$ cat src/rtl/uart_pkg.sv
// Shared UART definitions: state encoding, parity codes, frame payload and
// data-bits / clocks-per-bit helpers (reused by the receiver).
package uart_pkg;

  localparam logic [2:0] ST_IDLE   = 3'd0;
  localparam logic [2:0] ST_START  = 3'd1;
  localparam logic [2:0] ST_DATA   = 3'd2;
  localparam logic [2:0] ST_PARITY = 3'd3;
  localparam logic [2:0] ST_STOP   = 3'd4;
  localparam logic [2:0] ST_DONE   = 3'd5;

  typedef enum logic [2:0] {
    IDLE   = ST_IDLE,
    START  = ST_START,
    DATA   = ST_DATA,
    PARITY = ST_PARITY,
    STOP   = ST_STOP,
    DONE   = ST_DONE
  } tx_state_e;

  localparam logic [1:0] PAR_NONE = 2'b00;
  localparam logic [1:0] PAR_EVEN = 2'b01;
  localparam logic [1:0] PAR_ODD  = 2'b10;

  typedef struct packed {
    logic [7:0] data;
    logic [1:0] data_bits;
    logic [1:0] parity;
    logic       stop2;
  } tx_frame_t;

  localparam int unsigned TX_FRAME_W = $bits(tx_frame_t);

  // 2-bit code 00..11 maps to 5..8 data bits
  function automatic logic [3:0] data_bits_count(input logic [1:0] code);
    return 4'd5 + 4'(code);
  endfunction

  function automatic int unsigned clks_per_bit(input int unsigned clk_freq,
                                               input int unsigned baud_rate);
    return clk_freq / baud_rate;
  endfunction

endpackage

$ cat src/rtl/uart_tx_cfg_if.sv
// Producer-facing UART TX bus: start/config/data in, line and status out.
interface uart_tx_cfg_if;
  logic       iTxStart;
  logic [7:0] iTxByte;
  logic [1:0] iDataBits;
  logic [1:0] iParity;
  logic       iStop2;
  logic       oTxSerial;
  logic       oTxBusy;
  logic       oTxReady;
  logic       oTxDone;

  modport master (
    output iTxStart, iTxByte, iDataBits, iParity, iStop2,
    input  oTxSerial, oTxBusy, oTxReady, oTxDone
  );

  modport slave (
    input  iTxStart, iTxByte, iDataBits, iParity, iStop2,
    output oTxSerial, oTxBusy, oTxReady, oTxDone
  );
endinterface

$ cat src/rtl/uart_tx_fifo.sv
// Synchronous FIFO with show-ahead read data; push while full is accepted
// only when a pop happens in the same cycle.
module uart_tx_fifo #(
  parameter int unsigned WIDTH = 8,
  parameter int unsigned DEPTH = 8
) (
  input  logic             clk,
  input  logic             rst_n,
  input  logic             push,
  input  logic             pop,
  input  logic [WIDTH-1:0] wdata,
  output logic [WIDTH-1:0] rdata,
  output logic             full,
  output logic             empty
);

  localparam int unsigned AW = $clog2(DEPTH);
  localparam int unsigned CW = AW + 1;
  localparam logic [CW-1:0] FULL_CNT = CW'(DEPTH);

  logic [WIDTH-1:0] mem_q [DEPTH];
  logic [AW-1:0]    wr_ptr_q, wr_ptr_d, rd_ptr_q, rd_ptr_d;
  logic [CW-1:0]    count_q, count_d;
  logic             do_push, do_pop;

  assign full    = (count_q == FULL_CNT);
  assign empty   = (count_q == '0);
  assign do_pop  = pop && !empty;
  assign do_push = push && (!full || do_pop);
  assign rdata   = mem_q[rd_ptr_q];

  always_comb begin
    wr_ptr_d = wr_ptr_q;
    rd_ptr_d = rd_ptr_q;
    count_d  = count_q;
    if (do_push) wr_ptr_d = wr_ptr_q + AW'(1);
    if (do_pop)  rd_ptr_d = rd_ptr_q + AW'(1);
    case ({do_push, do_pop})
      2'b10:   count_d = count_q + CW'(1);
      2'b01:   count_d = count_q - CW'(1);
      default: count_d = count_q;
    endcase
  end

  always_ff @(posedge clk or negedge rst_n) begin
    if (!rst_n) begin
      wr_ptr_q <= '0;
      rd_ptr_q <= '0;
      count_q  <= '0;
    end else begin
      wr_ptr_q <= wr_ptr_d;
      rd_ptr_q <= rd_ptr_d;
      count_q  <= count_q == count_d ? count_q : count_d;
    end
  end

  always_ff @(posedge clk) begin
    if (do_push) mem_q[wr_ptr_q] <= wdata;
  end

endmodule

$ cat src/rtl/uart_tx_cfg.sv
// Runtime-configurable UART transmitter (5-8 data bits, N/E/O parity, 1/2 stop).
// Define UART_TX_FIFO_EN to front it with a uart_tx_fifo frame queue.
module uart_tx_cfg
  import uart_pkg::*;
#(
  parameter int unsigned CLK_FREQ     = 125_000_000,
  parameter int unsigned BAUD_RATE    = 115_200,
  parameter int unsigned CLKS_PER_BIT = clks_per_bit(CLK_FREQ, BAUD_RATE),
  parameter int unsigned FIFO_DEPTH   = 8
) (
  input  logic          iClk,
  input  logic          iRstN,
  uart_tx_cfg_if.slave  tx
);

  localparam int unsigned CNT_W = $clog2(CLKS_PER_BIT) + 1;
  localparam logic [CNT_W-1:0] BIT_LAST   = CNT_W'(CLKS_PER_BIT - 1);
  localparam logic [CNT_W-1:0] STOP2_LAST = CNT_W'(2 * CLKS_PER_BIT - 1);

  if (CLKS_PER_BIT < 2) begin : g_bad_cpb
    $error("CLKS_PER_BIT must be at least 2");
  end
  if (FIFO_DEPTH < 2 || (FIFO_DEPTH & (FIFO_DEPTH - 1)) != 0) begin : g_bad_depth
    $error("FIFO_DEPTH must be a power of 2 and at least 2");
  end

  tx_state_e        state_q, state_d;
  logic [CNT_W-1:0] cnt_q, cnt_d;
  logic [2:0]       bit_q, bit_d;
  logic [7:0]       shift_q, shift_d;
  logic [3:0]       nbits_q, nbits_d;
  logic             par_en_q, par_en_d, par_bit_q, par_bit_d, stop2_q, stop2_d;
  logic             serial_q, serial_d, busy_q, busy_d, done_q, done_d;

  tx_frame_t        src;
  logic             src_valid;
  logic [3:0]       src_n;
  logic [7:0]       src_masked;
  logic             bit_end, stop_end;

`ifdef UART_TX_FIFO_EN
  logic      fifo_full, fifo_empty, fifo_pop;
  tx_frame_t wr_frame;

  assign wr_frame  = {tx.iTxByte, tx.iDataBits, tx.iParity, tx.iStop2};
  assign fifo_pop  = (state_q == IDLE) && !fifo_empty;
  assign src_valid = !fifo_empty;

  uart_tx_fifo #(.WIDTH(TX_FRAME_W), .DEPTH(FIFO_DEPTH)) u_fifo (
    .clk   (iClk),
    .rst_n (iRstN),
    .push  (tx.iTxStart),
    .pop   (fifo_pop),
    .wdata (wr_frame),
    .rdata (src),
    .full  (fifo_full),
    .empty (fifo_empty)
  );

  assign tx.oTxReady = !fifo_full;
  assign tx.oTxBusy  = busy_q | !fifo_empty;
`else
  logic ready_q, ready_d;

  assign src       = {tx.iTxByte, tx.iDataBits, tx.iParity, tx.iStop2};
  assign src_valid = tx.iTxStart;
  assign ready_d   = (state_d == IDLE);

  always_ff @(posedge iClk or negedge iRstN) begin
    if (!iRstN) ready_q <= 1'b1;
    else        ready_q <= ready_d;
  end

  assign tx.oTxReady = ready_q;
  assign tx.oTxBusy  = busy_q;
`endif

  assign src_n      = data_bits_count(src.data_bits);
  assign src_masked = src.data & (8'hFF >> (4'd8 - src_n));
  assign bit_end    = (cnt_q == BIT_LAST);
  assign stop_end   = stop2_q ? (cnt_q == STOP2_LAST) : bit_end;

  // Next state plus registered line/status outputs decoded from the next state
  always_comb begin
    state_d   = state_q;
    cnt_d     = cnt_q;
    bit_d     = bit_q;
    shift_d   = shift_q;
    nbits_d   = nbits_q;
    par_en_d  = par_en_q;
    par_bit_d = par_bit_q;
    stop2_d   = stop2_q;

    case (state_q)
      IDLE: begin
        if (src_valid) begin
          state_d   = START;
          cnt_d     = '0;
          bit_d     = '0;
          shift_d   = src_masked;
          nbits_d   = src_n;
          par_en_d  = (src.parity == PAR_EVEN) || (src.parity == PAR_ODD);
          par_bit_d = (^src_masked) ^ (src.parity == PAR_ODD);
          stop2_d   = src.stop2;
        end
      end
      START: begin
        cnt_d = bit_end ? '0 : cnt_q + CNT_W'(1);
        if (bit_end) state_d = DATA;
      end
      DATA: begin
        cnt_d = bit_end ? '0 : cnt_q + CNT_W'(1);
        if (bit_end) begin
          shift_d = shift_q >> 1;
          if ({1'b0, bit_q} == nbits_q - 4'd1) begin
            bit_d   = '0;
            state_d = par_en_q ? PARITY : STOP;
          end else begin
            bit_d = bit_q + 3'd1;
          end
        end
      end
      PARITY: begin
        cnt_d = bit_end ? '0 : cnt_q + CNT_W'(1);
        if (bit_end) state_d = STOP;
      end
      STOP: begin
        cnt_d = stop_end ? '0 : cnt_q + CNT_W'(1);
        if (stop_end) state_d = DONE;
      end
      DONE:    state_d = IDLE;
      default: state_d = IDLE;
    endcase

    case (state_d)
      START:   serial_d = 1'b0;
      DATA:    serial_d = shift_d[0];
      PARITY:  serial_d = par_bit_d;
      default: serial_d = 1'b1;
    endcase
    busy_d = (state_d == START) || (state_d == DATA) ||
             (state_d == PARITY) || (state_d == STOP);
    done_d = (state_d == DONE);
  end

  always_ff @(posedge iClk or negedge iRstN) begin
    if (!iRstN) begin
      state_q   <= IDLE;
      cnt_q     <= '0;
      bit_q     <= '0;
      shift_q   <= '0;
      nbits_q   <= '0;
      par_en_q  <= 1'b0;
      par_bit_q <= 1'b0;
      stop2_q   <= 1'b0;
      serial_q  <= 1'b1;
      busy_q    <= 1'b0;
      done_q    <= 1'b0;
    end else begin
      state_q   <= state_d;
      cnt_q     <= cnt_d;
      bit_q     <= bit_d;
      shift_q   <= shift_d;
      nbits_q   <= nbits_d;
      par_en_q  <= par_en_d;
      par_bit_q <= par_bit_d;
      stop2_q   <= stop2_d;
      serial_q  <= serial_d;
      busy_q    <= busy_d;
      done_q    <= done_d;
    end
  end

  assign tx.oTxSerial = serial_q;
  assign tx.oTxDone   = done_q;

endmodule

$ cat src/flat_wrapper.sv
// flat-port wrapper written by rule: the top's interface ports become plain ports
module uart_tx_cfg_flat import uart_pkg::*;
#(
  parameter int unsigned CLK_FREQ     = 125_000_000,
  parameter int unsigned BAUD_RATE    = 115_200,
  parameter int unsigned CLKS_PER_BIT = clks_per_bit(CLK_FREQ, BAUD_RATE),
  parameter int unsigned FIFO_DEPTH   = 8
)
  (iClk, iRstN, tx_iTxStart, tx_iTxByte, tx_iDataBits, tx_iParity, tx_iStop2, tx_oTxSerial, tx_oTxBusy, tx_oTxReady, tx_oTxDone);
  uart_tx_cfg_if tx_i ();
  input  logic iClk;
  input  logic iRstN;
  input wire logic [$bits(tx_i.iTxStart)-1:0] tx_iTxStart;
  input wire logic [$bits(tx_i.iTxByte)-1:0] tx_iTxByte;
  input wire logic [$bits(tx_i.iDataBits)-1:0] tx_iDataBits;
  input wire logic [$bits(tx_i.iParity)-1:0] tx_iParity;
  input wire logic [$bits(tx_i.iStop2)-1:0] tx_iStop2;
  output wire logic [$bits(tx_i.oTxSerial)-1:0] tx_oTxSerial;
  output wire logic [$bits(tx_i.oTxBusy)-1:0] tx_oTxBusy;
  output wire logic [$bits(tx_i.oTxReady)-1:0] tx_oTxReady;
  output wire logic [$bits(tx_i.oTxDone)-1:0] tx_oTxDone;
  assign tx_i.iTxStart = tx_iTxStart;
  assign tx_i.iTxByte = tx_iTxByte;
  assign tx_i.iDataBits = tx_iDataBits;
  assign tx_i.iParity = tx_iParity;
  assign tx_i.iStop2 = tx_iStop2;
  assign tx_oTxSerial = tx_i.oTxSerial;
  assign tx_oTxBusy = tx_i.oTxBusy;
  assign tx_oTxReady = tx_i.oTxReady;
  assign tx_oTxDone = tx_i.oTxDone;
  uart_tx_cfg #(.CLK_FREQ(CLK_FREQ), .BAUD_RATE(BAUD_RATE), .CLKS_PER_BIT(CLKS_PER_BIT), .FIFO_DEPTH(FIFO_DEPTH)) u_core (.iClk(iClk), .iRstN(iRstN), .tx(tx_i));
endmodule
$ cat config.mk
export PLATFORM = asap7
export DESIGN_NAME = uart_tx_cfg_flat
export DESIGN_NICKNAME = d
export VERILOG_FILES = /design/src/rtl/uart_pkg.sv /design/src/rtl/uart_tx_cfg_if.sv /design/src/rtl/uart_tx_fifo.sv /design/src/rtl/uart_tx_cfg.sv /design/src/flat_wrapper.sv
export SDC_FILE = /design/constraint.sdc
export NUM_CORES = 1
export LEC_CHECK = 0
export BUFFER_PORTS_ARGS = -buffer_cell BUFx2_ASAP7_75t_R
export CORE_MARGIN = 0.75
export CORE_UTILIZATION = 40
export CORNER = TC
export DETAILED_ROUTE_END_ITERATION = 7
export MAX_ROUTING_LAYER = M5
export SYNTH_ARGS = -nofsm -noshare
export SYNTH_HDL_FRONTEND = slang
export SYNTH_SLANG_ARGS = --single-unit
$ cat constraint.sdc
# times in ps, capacitances in fF
create_clock -name iClk -period 400 [get_ports iClk]
set_input_delay 120 -clock iClk [delete_from_list [all_inputs] [get_ports iClk]]
set_output_delay 120 -clock iClk [all_outputs]
set_load 3 [all_outputs]
==> summary.txt, run 1 <==
Status
  – Result of the run: finished clean

Cells and area
  – Final net count: 285
  – Layout-stage area growth over the synthesis result: 17.1%
  – Fraction of final layout cells sized beyond drive strength 1: 31.1%
  – N_diodes: 0

Global route
  – Maximum number of pins on one net before global-route repair: 21
  – M2 layer usage reported by global route: 15.1%
  – Number of global-route vias before repair: 1,925
  – Global router's overall resource usage: 8.11%
  – GRT Max-Usage Layer: M2
  – M4 routing resource usage after global routing: 1.42%
  – Global-route wire length before repair: 865 um
  – M3 track utilization from global routing: 11.9%
  – Overall overflow remaining after global route: 0

Worst hold path
  – Type of the most critical hold path: reg2reg

STA
  – Top achievable clock speed: 2.62 GHz
  – Worst clock skew on the final layout: 5.52 ps
  – Rel. slew slack: 70.2%
  – Transition at the pin with the smallest max-transition slack: 95.5 ps
  – Hold Fails Final Rpt: 0
  – Setup TNS: 0 ps
  – Crit share post-route: 95.3%
  – Post-route worst hold slack: 65.4 ps
  – Post-layout minimum cycle time: 381 ps
  – Setup repair after global routing missed its margin: no
  – Max Transition Viols Final: 0
  – Final setup vio count: 0

Power
  – Power density over the cells: 4280 nW/um^2
  – VDD IR max: 1120 uV
  – Leakage power summed over all cells: 27.7 nW
  – Final total power: 0.155 mW

Worst setup path
  – Kind of capture point of the worst setup path: register
  – Data required time of the critical path: 438 ps
  – Arr. time, crit path: 420 ps
  – Critical path launch point type: register
  – Worst Path Class, Setup: reg2reg
  – Peak fanout along the critical path: 5

Logic synthesis
  – Unique masters post-synth: 32
  – Number of warnings issued by yosys: 1
  – Dominant combinational cell family by area after synthesis: simple AND/OR/NAND/NOR gates
  – Synth top area share: 45.4%
  – Top cell types by occurrence after synthesis: DFFASRHQNx1_ASAP7_75t_R (37), INVx1_ASAP7_75t_R (30), AND2x2_ASAP7_75t_R (15), AO21x1_ASAP7_75t_R (15)
  – Largest area contributor in the netlist: DFFASRHQNx1_ASAP7_75t_R
  – Top_reg_cell synth: DFFASRHQNx1_ASAP7_75t_R
  – Dominant cell by count in the synthesized netlist: DFFASRHQNx1_ASAP7_75t_R
  – Syn avg cell area: 0.146 sq um
  – Share of synthesized cell area in and, or, nand and nor gates: 21.8%
  – Area share of xor/xnor cells in the synthesized design: 8.87%
  – Summed instance area of the synthesized netlist: 30.9 sq um
  – Main area contributors after synthesis: DFFASRHQNx1_ASAP7_75t_R (45%), XNOR2x2_ASAP7_75t_R (5.7%), AND2x2_ASAP7_75t_R (4.2%), AO21x1_ASAP7_75t_R (4.2%), INVx1_ASAP7_75t_R (4.2%)
  – Share of async-settable or async-resettable flops after synthesis: 100%
  – Part of the Yosys area used for sequential elements: 45.4%
  – Fraction of the mapped netlist area in adder cells: 0%
  – Post-synthesis sequential element count: 37
  – Instance count of the mapped netlist: 211
  – Compound-Gate Fraction of Synth Area: 17.4%

Drt
  – Overall routed net length: 507 um
  – Routed via count divided by cell count: 6.07
  – Initial detailed-routing violation count: 44
  – Via count: 2,027
  – Count of nets left with antenna violations after detail routing: 0
  – Detailed Routing Iterations Pass 1: 4
  – DR WL/cell: 1.52 um
  – Residual DRC count: 0

CTS
  – Count of clock tree sinks: 37
  – Clock insertion delay at the later pin of the skew report: 54 ps
  – Root buffer selected by CTS: BUFx2_ASAP7_75t_R
  – Hold buffers post-CTS: 0
  – TritonCTS clock tree: done
  – CTS HTree Levels: 2
  – Post-CTS Resized: 0
  – Number of buffers inserted during clock tree synthesis: 5
  – Post-CTS setup buffer count: 0
  – Maximum clock path buffer count: 2
  – Clock transition at the register clock pins on the worst setup and hold paths after CTS: 37 ps

Floorplanning
  – Core area: 75.6 sq um
  – Die ar.: 106 sq um
  – Starting utilization of the core area: 40.9%
  – Y dimension of the die: 10.3 um
  – Die extent in x: 10.3 um
  – Boundary Pins: 20
  – Count of standard-cell rows: 32

Place
  – Quantity of I/O buffers inserted on ports: 19
  – Placer Congestion: 0.588
  – Post-detail-place hpwl: 384 um

Run
  – Number of violations of the max-capacitance limit: 0
[cell type report]
class,count,area (sq um)
Clock inverter,2,0.146
Tie cell,37,1.62
Sequential cell,37,14.0
Timing Repair Buffer,23,1.74
Tap cell,64,1.87
Clock buffer,6,0.569
Fill cell,402,39.4
Multi-Input combinational cell,134,14.8
Inverter,31,1.39
[cells in the final DEF, fill, tap and decap left out]
cell,instances
DFFASRHQNx1_ASAP7_75t_R,37
TIEHIx1_ASAP7_75t_R,37
INVx1_ASAP7_75t_R,30
BUFx2_ASAP7_75t_R,24
AND2x2_ASAP7_75t_R,15
AO21x1_ASAP7_75t_R,15
NAND2x1_ASAP7_75t_R,11
XNOR2x2_ASAP7_75t_R,11
OR3x1_ASAP7_75t_R,11
AND3x1_ASAP7_75t_R,11
AO32x1_ASAP7_75t_R,8
OAI21x1_ASAP7_75t_R,7
OA21x2_ASAP7_75t_R,7
OR2x2_ASAP7_75t_R,6
XOR2x2_ASAP7_75t_R,5
NOR2x1_ASAP7_75t_R,4
BUFx3_ASAP7_75t_R,4
OA211x2_ASAP7_75t_R,3
AND4x1_ASAP7_75t_R,3
INVx3_ASAP7_75t_R,3
NAND3x1_ASAP7_75t_R,2
OR4x1_ASAP7_75t_R,2
OR5x1_ASAP7_75t_R,2
OA31x2_ASAP7_75t_R,2
AOI21x1_ASAP7_75t_R,2
OR5x2_ASAP7_75t_R,1
AOI221x1_ASAP7_75t_R,1
NOR3x2_ASAP7_75t_R,1
AO221x1_ASAP7_75t_R,1
AO31x2_ASAP7_75t_R,1
NOR3x1_ASAP7_75t_R,1
XNOR2x1_ASAP7_75t_R,1
BUFx10_ASAP7_75t_R,1
[flip-flops by register name, indices dropped and copies added, names as in the netlist, 3 cells and up]
register / flops
u_core.nbits_q: 4
u_core.state_q: 3
u_core.shift_q: 8
u_core.cnt_q: 12
u_core.bit_q: 3
[layer usage]
layer  vias up  share of wire [%]  wire length [um]
M1         787                  -                 -
M2        1158                 45               229
M3          68                 47               236
M4          14                5.3                27
M5           0                2.6                13
M6           0                  0                 0
M7           -                  0                 0
[worst paths after layout]
path	startpoint	to	slack, ps	depth (start not counted)
setup / recovery	u_core.cnt_q[3]	u_core.tx.oTxSerial	19	8
hold / removal	u_core.nbits_q[2]	u_core.nbits_q[2]	65	1
setup reg to reg	u_core.cnt_q[3]	u_core.tx.oTxSerial	19	8
hold reg to reg	u_core.nbits_q[2]	u_core.nbits_q[2]	65	1
max in group asynchronous	iRstN	u_core.cnt_q[2]	248	2
min in group asynchronous	iRstN	u_core.nbits_q[1]	71	1
[kinds of logic (layout without fill, tap and decap cells)]
kind of cell	Yosys count	in the layout
and+or+nand+nor	70	70
other	1	37
AOI/OAI and AO/OA	47	47
buffers and inverters	39	62
xor gates and xnor gates	17	17
DFF	37	37
[stage by stage]
step	area [sq um]	worst slack (ps)	instances	util, %
after floorplan	32.5	29.8	247	-
after global placement	35.5	29.3	326	46.9
after detailed placement	35.5	27.2	326	46.9
after CTS	36.2	18.3	334	47.9
after global routing	36.2	7.18	334	47.9
final	36.2	18.8	334	47.9
[worst max-delay path, cell delays in order (launching register included)]
cell and delay [ps]:
DFFASRHQNx1_ASAP7_75t_R 79, OR4x1_ASAP7_75t_R 56, OR5x2_ASAP7_75t_R 74, NOR3x2_ASAP7_75t_R 25, AND4x1_ASAP7_75t_R 41, NOR3x1_ASAP7_75t_R 23
INVx3_ASAP7_75t_R 12, OA211x2_ASAP7_75t_R 27, OA31x2_ASAP7_75t_R 26
[report_power, final]
part | switching [mW] | total, mW | internal, mW
sequential | 0.000689 | 0.0691 | 0.0684
combinational | 0.0109 | 0.0226 | 0.0117
clock | 0.0379 | 0.0631 | 0.0252
total | 0.0494 | 0.155 | 0.105
Power figures use the tool's default switching activity.
==> run 2: changes to the inputs <==
--- a/config.mk
+++ b/config.mk
@@ -9,6 +9,7 @@
 export CORE_MARGIN = 0.75
 export CORE_UTILIZATION = 40
 export CORNER = TC
+export CTS_BUF_LIST = BUFx4_ASAP7_75t_R BUFx8_ASAP7_75t_R BUFx16f_ASAP7_75t_R
 export DETAILED_ROUTE_END_ITERATION = 7
 export MAX_ROUTING_LAYER = M5
 export SYNTH_ARGS = -nofsm -noshare
==> run 2 against run 1 <==
Effect of this change: hold slack improved by 1.2 ps; register-to-register slack better by 3 ps; clock skew down 2.2 ps; critical path depth unchanged; power hardly changed; cell count stayed put; sequential power increased by 0.6%; first-iteration DRC count fell by 14%; sequential share of layout area unchanged; combinational power about the same; clock power about the same; largest cell class unchanged.
==> summary.txt, run 2 (synthesized netlist as in run 1, its figures left out) <==
Status
  – Result of the run: finished clean

STA
  – Crit share post-route: 94.6% (-0.67 points)
  – Rel. slew slack: 69.9% (-0.23 points)
  – Setup TNS: 0 ps (unchanged)
  – Post-layout minimum cycle time: 379 ps (-2.66 ps)
  – Worst clock skew on the final layout: 3.31 ps (-2.21 ps)
  – Top achievable clock speed: 2.64 GHz (+0.70%)
  – Final setup vio count: 0 (unchanged)
  – Transition at the pin with the smallest max-transition slack: 96.2 ps (+0.725 ps)
  – Setup repair after global routing missed its margin: no
  – Max Transition Viols Final: 0 (unchanged)
  – Hold Fails Final Rpt: 0 (unchanged)
  – Worst-case setup margin in the final layout: 21.4 ps (+2.66 ps)

Drt
  – Routed via count divided by cell count: 6.05 (-0.25%)
  – Via count: 2,022 (-0.25%)
  – M4 WL: 25 um (-7.4%)
  – Residual DRC count: 0 (unchanged)
  – Detailed Routing Iterations Pass 1: 4 (unchanged)
  – DR WL/cell: 1.51 um (-0.59%)
  – Total M3 wirelength after detailed routing: 235 um (-0.42%)
  – Count of nets left with antenna violations after detail routing: 0 (unchanged)
  – Wl on M2: 231 um (+0.87%)
  – Overall routed net length: 504 um (-0.59%)
  – Initial detailed-routing violation count: 38 (-14%)

Global route
  – Global-route wire length before repair: 865 um (unchanged)
  – Overall overflow remaining after global route: 0 (unchanged)
  – Maximum number of pins on one net before global-route repair: 21 (unchanged)
  – Global router's overall resource usage: 8.06% (-0.052 points)
  – Number of global-route vias before repair: 1,920 (-0.26%)

Worst setup path
  – Slack of the worst reg-to-reg path: 21 ps (+3 ps)
  – Critical-path top delay cell: DFFASRHQNx1_ASAP7_75t_R
  – Worst Path Class, Setup: reg2reg
  – Largest stage delay on the critical path: 75 ps (-4 ps)
  – Critical path launch point type: register
  – Data required time of the critical path: 439 ps (about the same)
  – Arr. time, crit path: 417 ps (-2 ps)
  – Peak fanout along the critical path: 5 (unchanged)
  – Kind of capture point of the worst setup path: register
  – Worst-path cell chain: OR4x1, OR5x2, NOR3x2, AND4x1, NOR3x1, INVx3, OA211x2, OA31x2

Power
  – Final total power: 0.155 mW (about the same)
  – Leakage power summed over all cells: 27.7 nW (unchanged)
  – Power density over the cells: 4280 nW/um^2 (about the same)
  – VDD IR max: 1670 uV (+49%)

CTS
  – Hold buffers post-CTS: 0 (unchanged)
  – CTS HTree Levels: 2 (unchanged)
  – Root buffer selected by CTS: BUFx4_ASAP7_75t_R
  – Post-CTS setup buffer count: 0 (unchanged)
  – Count of clock tree sinks: 37 (unchanged)
  – Maximum clock path buffer count: 2 (unchanged)
  – TritonCTS clock tree: done
  – Clock insertion delay at the later pin of the skew report: 56 ps (+2 ps)
  – Post-CTS Resized: 0 (unchanged)
  – Number of buffers inserted during clock tree synthesis: 5 (unchanged)
  – Clock transition at the register clock pins on the worst setup and hold paths after CTS: 24 ps (-14 ps)

Worst hold path
  – Type of the most critical hold path: reg2reg

Cells and area
  – Layout-stage area growth over the synthesis result: 17.1% (unchanged)
  – Commonest cells after routing, fill and taps aside: DFFASRHQNx1_ASAP7_75t_R (37), TIEHIx1_ASAP7_75t_R (37), INVx1_ASAP7_75t_R (30)
  – Fraction of final layout cells sized beyond drive strength 1: 31.1% (unchanged)
  – Number of standard cells in the final layout excluding fillers: 334 (unchanged)
  – Area used by multi-input combinational logic: 14.8 sq um (unchanged)
  – Flip-flop count of the largest register, all copies and words added: 12 (unchanged)
  – Regs by FF count: u_core.cnt_q (12), u_core.shift_q (8), u_core.nbits_q (4)
  – Top reg by flops: u_core.cnt_q
  – N_diodes: 0 (unchanged)
  – Fill cell instance count of the final layout: 400 (-0.50%)
  – Area taken by flip-flops and latches: 14.0 sq um (unchanged)
  – Final net count: 285 (unchanged)
  – Post-route cell area: 36.2 sq um (unchanged)

Floorplanning
  – Y dimension of the die: 10.3 um (unchanged)
  – Count of standard-cell rows: 32 (unchanged)
  – Starting utilization of the core area: 40.9% (unchanged)
  – Die extent in x: 10.3 um (unchanged)
  – Boundary Pins: 20 (unchanged)
  – Core area: 75.6 sq um (unchanged)
  – Die ar.: 106 sq um (unchanged)

Place
  – Post-detail-place hpwl: 384 um (unchanged)
  – Number of placed instances with taps included: 326 (unchanged)
  – Instance area at placement: 35.5 sq um (unchanged)
  – Placer Congestion: 0.588 (unchanged)
  – Quantity of I/O buffers inserted on ports: 19 (unchanged)
  – Worst Setup Slack post-DPL: 27.2 ps (unchanged)

Run
  – Number of violations of the max-capacitance limit: 0 (unchanged)
[run 2: cell types whose count changed in the layout (fill, tap and decap cells not counted), sizes merged]
cell	change
BUF	-1
INV	+1
[run 2: critical path: cells and delay by family (launching register included)]
| family | cells | cell delay [ps] |
|---|---|---|
| AOI/OAI and AO/OA | 2 | 54 |
| buffers and inverters | 1 | 12 |
| DFF | 1 | 75 |
| and+or+nand+nor | 5 | 219 |
[run 2: path summary, 6_finish.rpt]
| check | cells after the start | endpoint | from |
|---|---|---|---|
| setup / recovery | 8 | u_core.tx.oTxSerial | u_core.cnt_q[3] |
| hold / removal | 1 | u_core.nbits_q[2] | u_core.nbits_q[2] |
| setup reg to reg | 8 | u_core.tx.oTxSerial | u_core.cnt_q[3] |
| hold reg to reg | 1 | u_core.nbits_q[2] | u_core.nbits_q[2] |
| max in group asynchronous | 2 | u_core.cnt_q[2] | iRstN |
| min in group asynchronous | 1 | u_core.nbits_q[1] | iRstN |
[run 2: power breakdown]
part	internal, mW	switching [mW]
Clock	0.0253	0.0375
Sequential	0.0688	0.000689
Combinational	0.0117	0.0109
[run 2: layout make-up]
cell class | instances | share of cell area [%]
tie cells | 37 | 4.47
inverters | 31 | 3.83
clock buffers | 5 | 1.41
flip-flops and latches | 37 | 38.8
multi-input cells | 134 | 41.0
well taps | 64 | 5.16
clock inverters | 3 | 0.564
repair buffers | 23 | 4.79
[run 2: per-stage QoR]
stage	util [%]	hold slack, ps
finish	47.9	66.6
global route	47.9	68.8
CTS	47.9	64.6
detailed placement	46.9	65.2
global placement	46.9	64.4
floorplan	-	61.0
[run 2: metal layers]
metal | track usage (%) | vias up | part of all wire [%]
M1 | - | 787 | -
M2 | 15.2 | 1155 | 46
M3 | 11.8 | 66 | 47
M4 | 1.42 | 14 | 5.0
M5 | 1.91 | 0 | 2.4
M6 | - | 0 | 0
M7 | - | - | 0
==> run 3: changes to the inputs <==
==> constraint.sdc (replaced) <==
# times in ps, capacitances in fF
create_clock -name iClk -period 400 [get_ports iClk]
set_input_delay 60 -clock iClk [delete_from_list [all_inputs] [get_ports iClk]]
set_output_delay 60 -clock iClk [all_outputs]
set_load 3 [all_outputs]
==> run 3 against run 2 <==
Effect of this change: design area rose by 0.52%; critical path depth did not move; global-route usage barely moved; cell count rose by 0.30%; count of clock-buffer cells in the layout rose by 3; setup slack improved by 14 ps; flip-flop and latch count did not move; fmax rose by 3.8%; non-clock buffer count rose by 1; power rose by 4.4%; sequential share of layout area fell by 0.20 points; critical endpoint unchanged; largest power group is now the clock network.
==> summary.txt, run 3 (synthesized netlist as in run 1, its figures left out) <==
CTS
  – Post-CTS setup buffer count: 0 (unchanged)
  – Root buffer selected by CTS: BUFx4_ASAP7_75t_R
  – Number of buffers inserted during clock tree synthesis: 5 (unchanged)
  – Clock insertion delay at the later pin of the skew report: 55 ps (about the same)
  – Post-CTS Resized: 0 (unchanged)
  – Count of clock tree sinks: 37 (unchanged)
  – TritonCTS clock tree: done
  – Maximum clock path buffer count: 2 (unchanged)
  – CTS HTree Levels: 2 (unchanged)
  – Clock transition at the register clock pins on the worst setup and hold paths after CTS: 21 ps (-2 ps)
  – Hold buffers post-CTS: 0 (unchanged)

Worst setup path
  – Depth of the worst register-to-register path: 8 (unchanged)
  – Reg2Reg Capture Point: u_core.tx.oTxSerial
  – Critical-path top delay cell: DFFASRHQNx1_ASAP7_75t_R
  – Slack of the worst reg-to-reg path: 35 ps (+14 ps)
  – Data required time of the critical path: 439 ps (about the same)
  – Critical path launch point type: register
  – Worst-path cell chain: OR4x1, OR5x2, NOR3x2, AND4x1, NOR3x1, INVx3, OA211x2, OA31x2
  – Kind of capture point of the worst setup path: register
  – Worst Path Class, Setup: reg2reg
  – Largest stage delay on the critical path: 74 ps (about the same)
  – Peak fanout along the critical path: 5 (unchanged)
  – Arr. time, crit path: 403 ps (-14 ps)
  – Critical register-to-register path startpoint: u_core.cnt_q[3]

STA
  – Final setup vio count: 0 (unchanged)
  – Setup TNS: 0 ps (unchanged)
  – Transition at the pin with the smallest max-transition slack: 181 ps (+84.7 ps)
  – Top achievable clock speed: 2.74 GHz (+3.8%)
  – Post-route worst hold slack: 23.6 ps (-43.0 ps)
  – Max Transition Viols Final: 0 (unchanged)
  – Worst-case setup margin in the final layout: 35.4 ps (+13.9 ps)
  – Worst clock skew on the final layout: 3.36 ps (+0.0546 ps)
  – Hold Fails Final Rpt: 0 (unchanged)
  – Setup repair after global routing missed its margin: no
  – Post-layout minimum cycle time: 365 ps (-13.9 ps)
  – Crit share post-route: 91.2% (-3.5 points)
  – Rel. slew slack: 43.5% (-26 points)

Cells and area
  – Layout-stage area growth over the synthesis result: 17.7%
  – Flip-flop count of the largest register, all copies and words added: 12 (unchanged)
  – Regs by FF count: u_core.cnt_q (12), u_core.shift_q (8), u_core.nbits_q (4)
  – Top reg by flops: u_core.cnt_q
  – Final net count: 286 (+0.35%)
  – N_diodes: 0 (unchanged)
  – Fraction of final layout cells sized beyond drive strength 1: 31.4% (+0.25 points)
  – Commonest cells after routing, fill and taps aside: DFFASRHQNx1_ASAP7_75t_R (37), TIEHIx1_ASAP7_75t_R (37), INVx1_ASAP7_75t_R (30)
  – Number of standard cells in the final layout excluding fillers: 335 (+0.30%)

Drt
  – Overall routed net length: 507 um (+0.60%)
  – Detailed Routing Iterations Pass 1: 3 (-1)
  – Total M3 wirelength after detailed routing: 240 um (+2.1%)
  – Top layer reached by signal wires: M5
  – Residual DRC count: 0 (unchanged)
  – Initial detailed-routing violation count: 61 (+61%)
  – M4 WL: 27 um (+8.0%)
  – Routed via count divided by cell count: 6.04 (-0.15%)
  – DR WL/cell: 1.51 um (+0.29%)
  – Wl on M2: 226 um (-2.2%)
  – Via count: 2,025 (+0.15%)
  – Count of nets left with antenna violations after detail routing: 0 (unchanged)

Worst hold path
  – Type of the most critical hold path: in2async

Global route
  – Maximum number of pins on one net before global-route repair: 38 (+81%)
  – Overall overflow remaining after global route: 0 (unchanged)
  – Global-route wire length before repair: 860 um (-0.58%)
  – Number of global-route vias before repair: 1,910 (-0.52%)
  – Global router's overall resource usage: 8.07% (+0.012 points)

Floorplanning
  – Y dimension of the die: 10.3 um (unchanged)
  – Starting utilization of the core area: 40.9% (unchanged)
  – Die ar.: 106 sq um (unchanged)
  – Die extent in x: 10.3 um (unchanged)
  – Count of standard-cell rows: 32 (unchanged)
  – Boundary Pins: 20 (unchanged)
  – Core area: 75.6 sq um (unchanged)

Place
  – Placer Congestion: 0.584 (-0.75%)
  – Number of placed instances with taps included: 327 (+0.31%)
  – Worst Setup Slack post-DPL: 39.4 ps (+12.2 ps)
  – Post-detail-place hpwl: 388 um (+1.1%)
  – Quantity of I/O buffers inserted on ports: 19 (unchanged)

Power
  – VDD IR max: 1520 uV (-9.1%)
  – Leakage power summed over all cells: 28.2 nW (+1.7%)
  – Power density over the cells: 4440 nW/um^2 (+3.8%)
  – Final total power: 0.162 mW (+4.4%)

Status
  – Result of the run: finished clean

Run
  – Number of violations of the max-capacitance limit: 0 (unchanged)
-- run 3: changes by cell type in the layout (fill, tap and decap cells not counted) --
| cell | change |
|---|---|
| INVx2_ASAP7_75t_R | -1 |
| INVx3_ASAP7_75t_R | -2 |
| BUFx3_ASAP7_75t_R | +1 |
| BUFx4_ASAP7_75t_R | +3 |
-- run 3: per-stage QoR --
stage               utilization [%]  cell area, sq um
floorplan                         -              32.5
global placement               47.0              35.6
detailed placement             47.0              35.6
CTS                            48.1              36.4
global route                   48.1              36.4
finish                         48.1              36.4
-- run 3: power breakdown --
part | total (mW) | switching [mW] | internal [mW]
Sequential | 0.0696 | 0.000720 | 0.0689
Clock | 0.0697 | 0.0339 | 0.0358
Combinational | 0.0224 | 0.0108 | 0.0115
Total | 0.162 | 0.0455 | 0.116
-- run 3: worst max path at each step --
stage	start	endpoint	slack, ps	cells after the start
2_1_floorplan	u_core.cnt_q[2]	u_core.tx.oTxSerial	37	8
5_1_grt	u_core.cnt_q[3]	u_core.tx.oTxSerial	23	8
3_5_place_dp	u_core.cnt_q[3]	u_core.tx.oTxSerial	39	8
6_report	u_core.cnt_q[3]	u_core.tx.oTxSerial	35	8
4_1_cts	u_core.cnt_q[3]	u_core.tx.oTxSerial	35	8
3_3_place_gp	u_core.cnt_q[3]	u_core.tx.oTxSerial	43	8
-- run 3: per-layer routing --
| metal | track usage, % | vias up |
|---|---|---|
| M3 | 11.6 | 88 |
| M4 | 1.54 | 11 |
| M7 | - | - |
| M6 | - | 0 |
| M2 | 15.2 | 1137 |
| M1 | - | 789 |
| M5 | 2.07 | 0 |
-- run 3: layout make-up --
type,count,area [sq um]
Tap cell,64,1.87
Fill cell,440,39.2
Clock buffer,8,0.816
Timing Repair Buffer,24,1.82
Sequential cell,37,14.0
Multi-Input combinational cell,134,14.8
Tie cell,37,1.62
Inverter,31,1.39
-- run 3: worst max-delay path: cells and delay by family, from the launching register on --
family          cells  cell delay, ps
compound gates      2              54
simple gates        5             207
flops               1              74
buf+inv             1              12
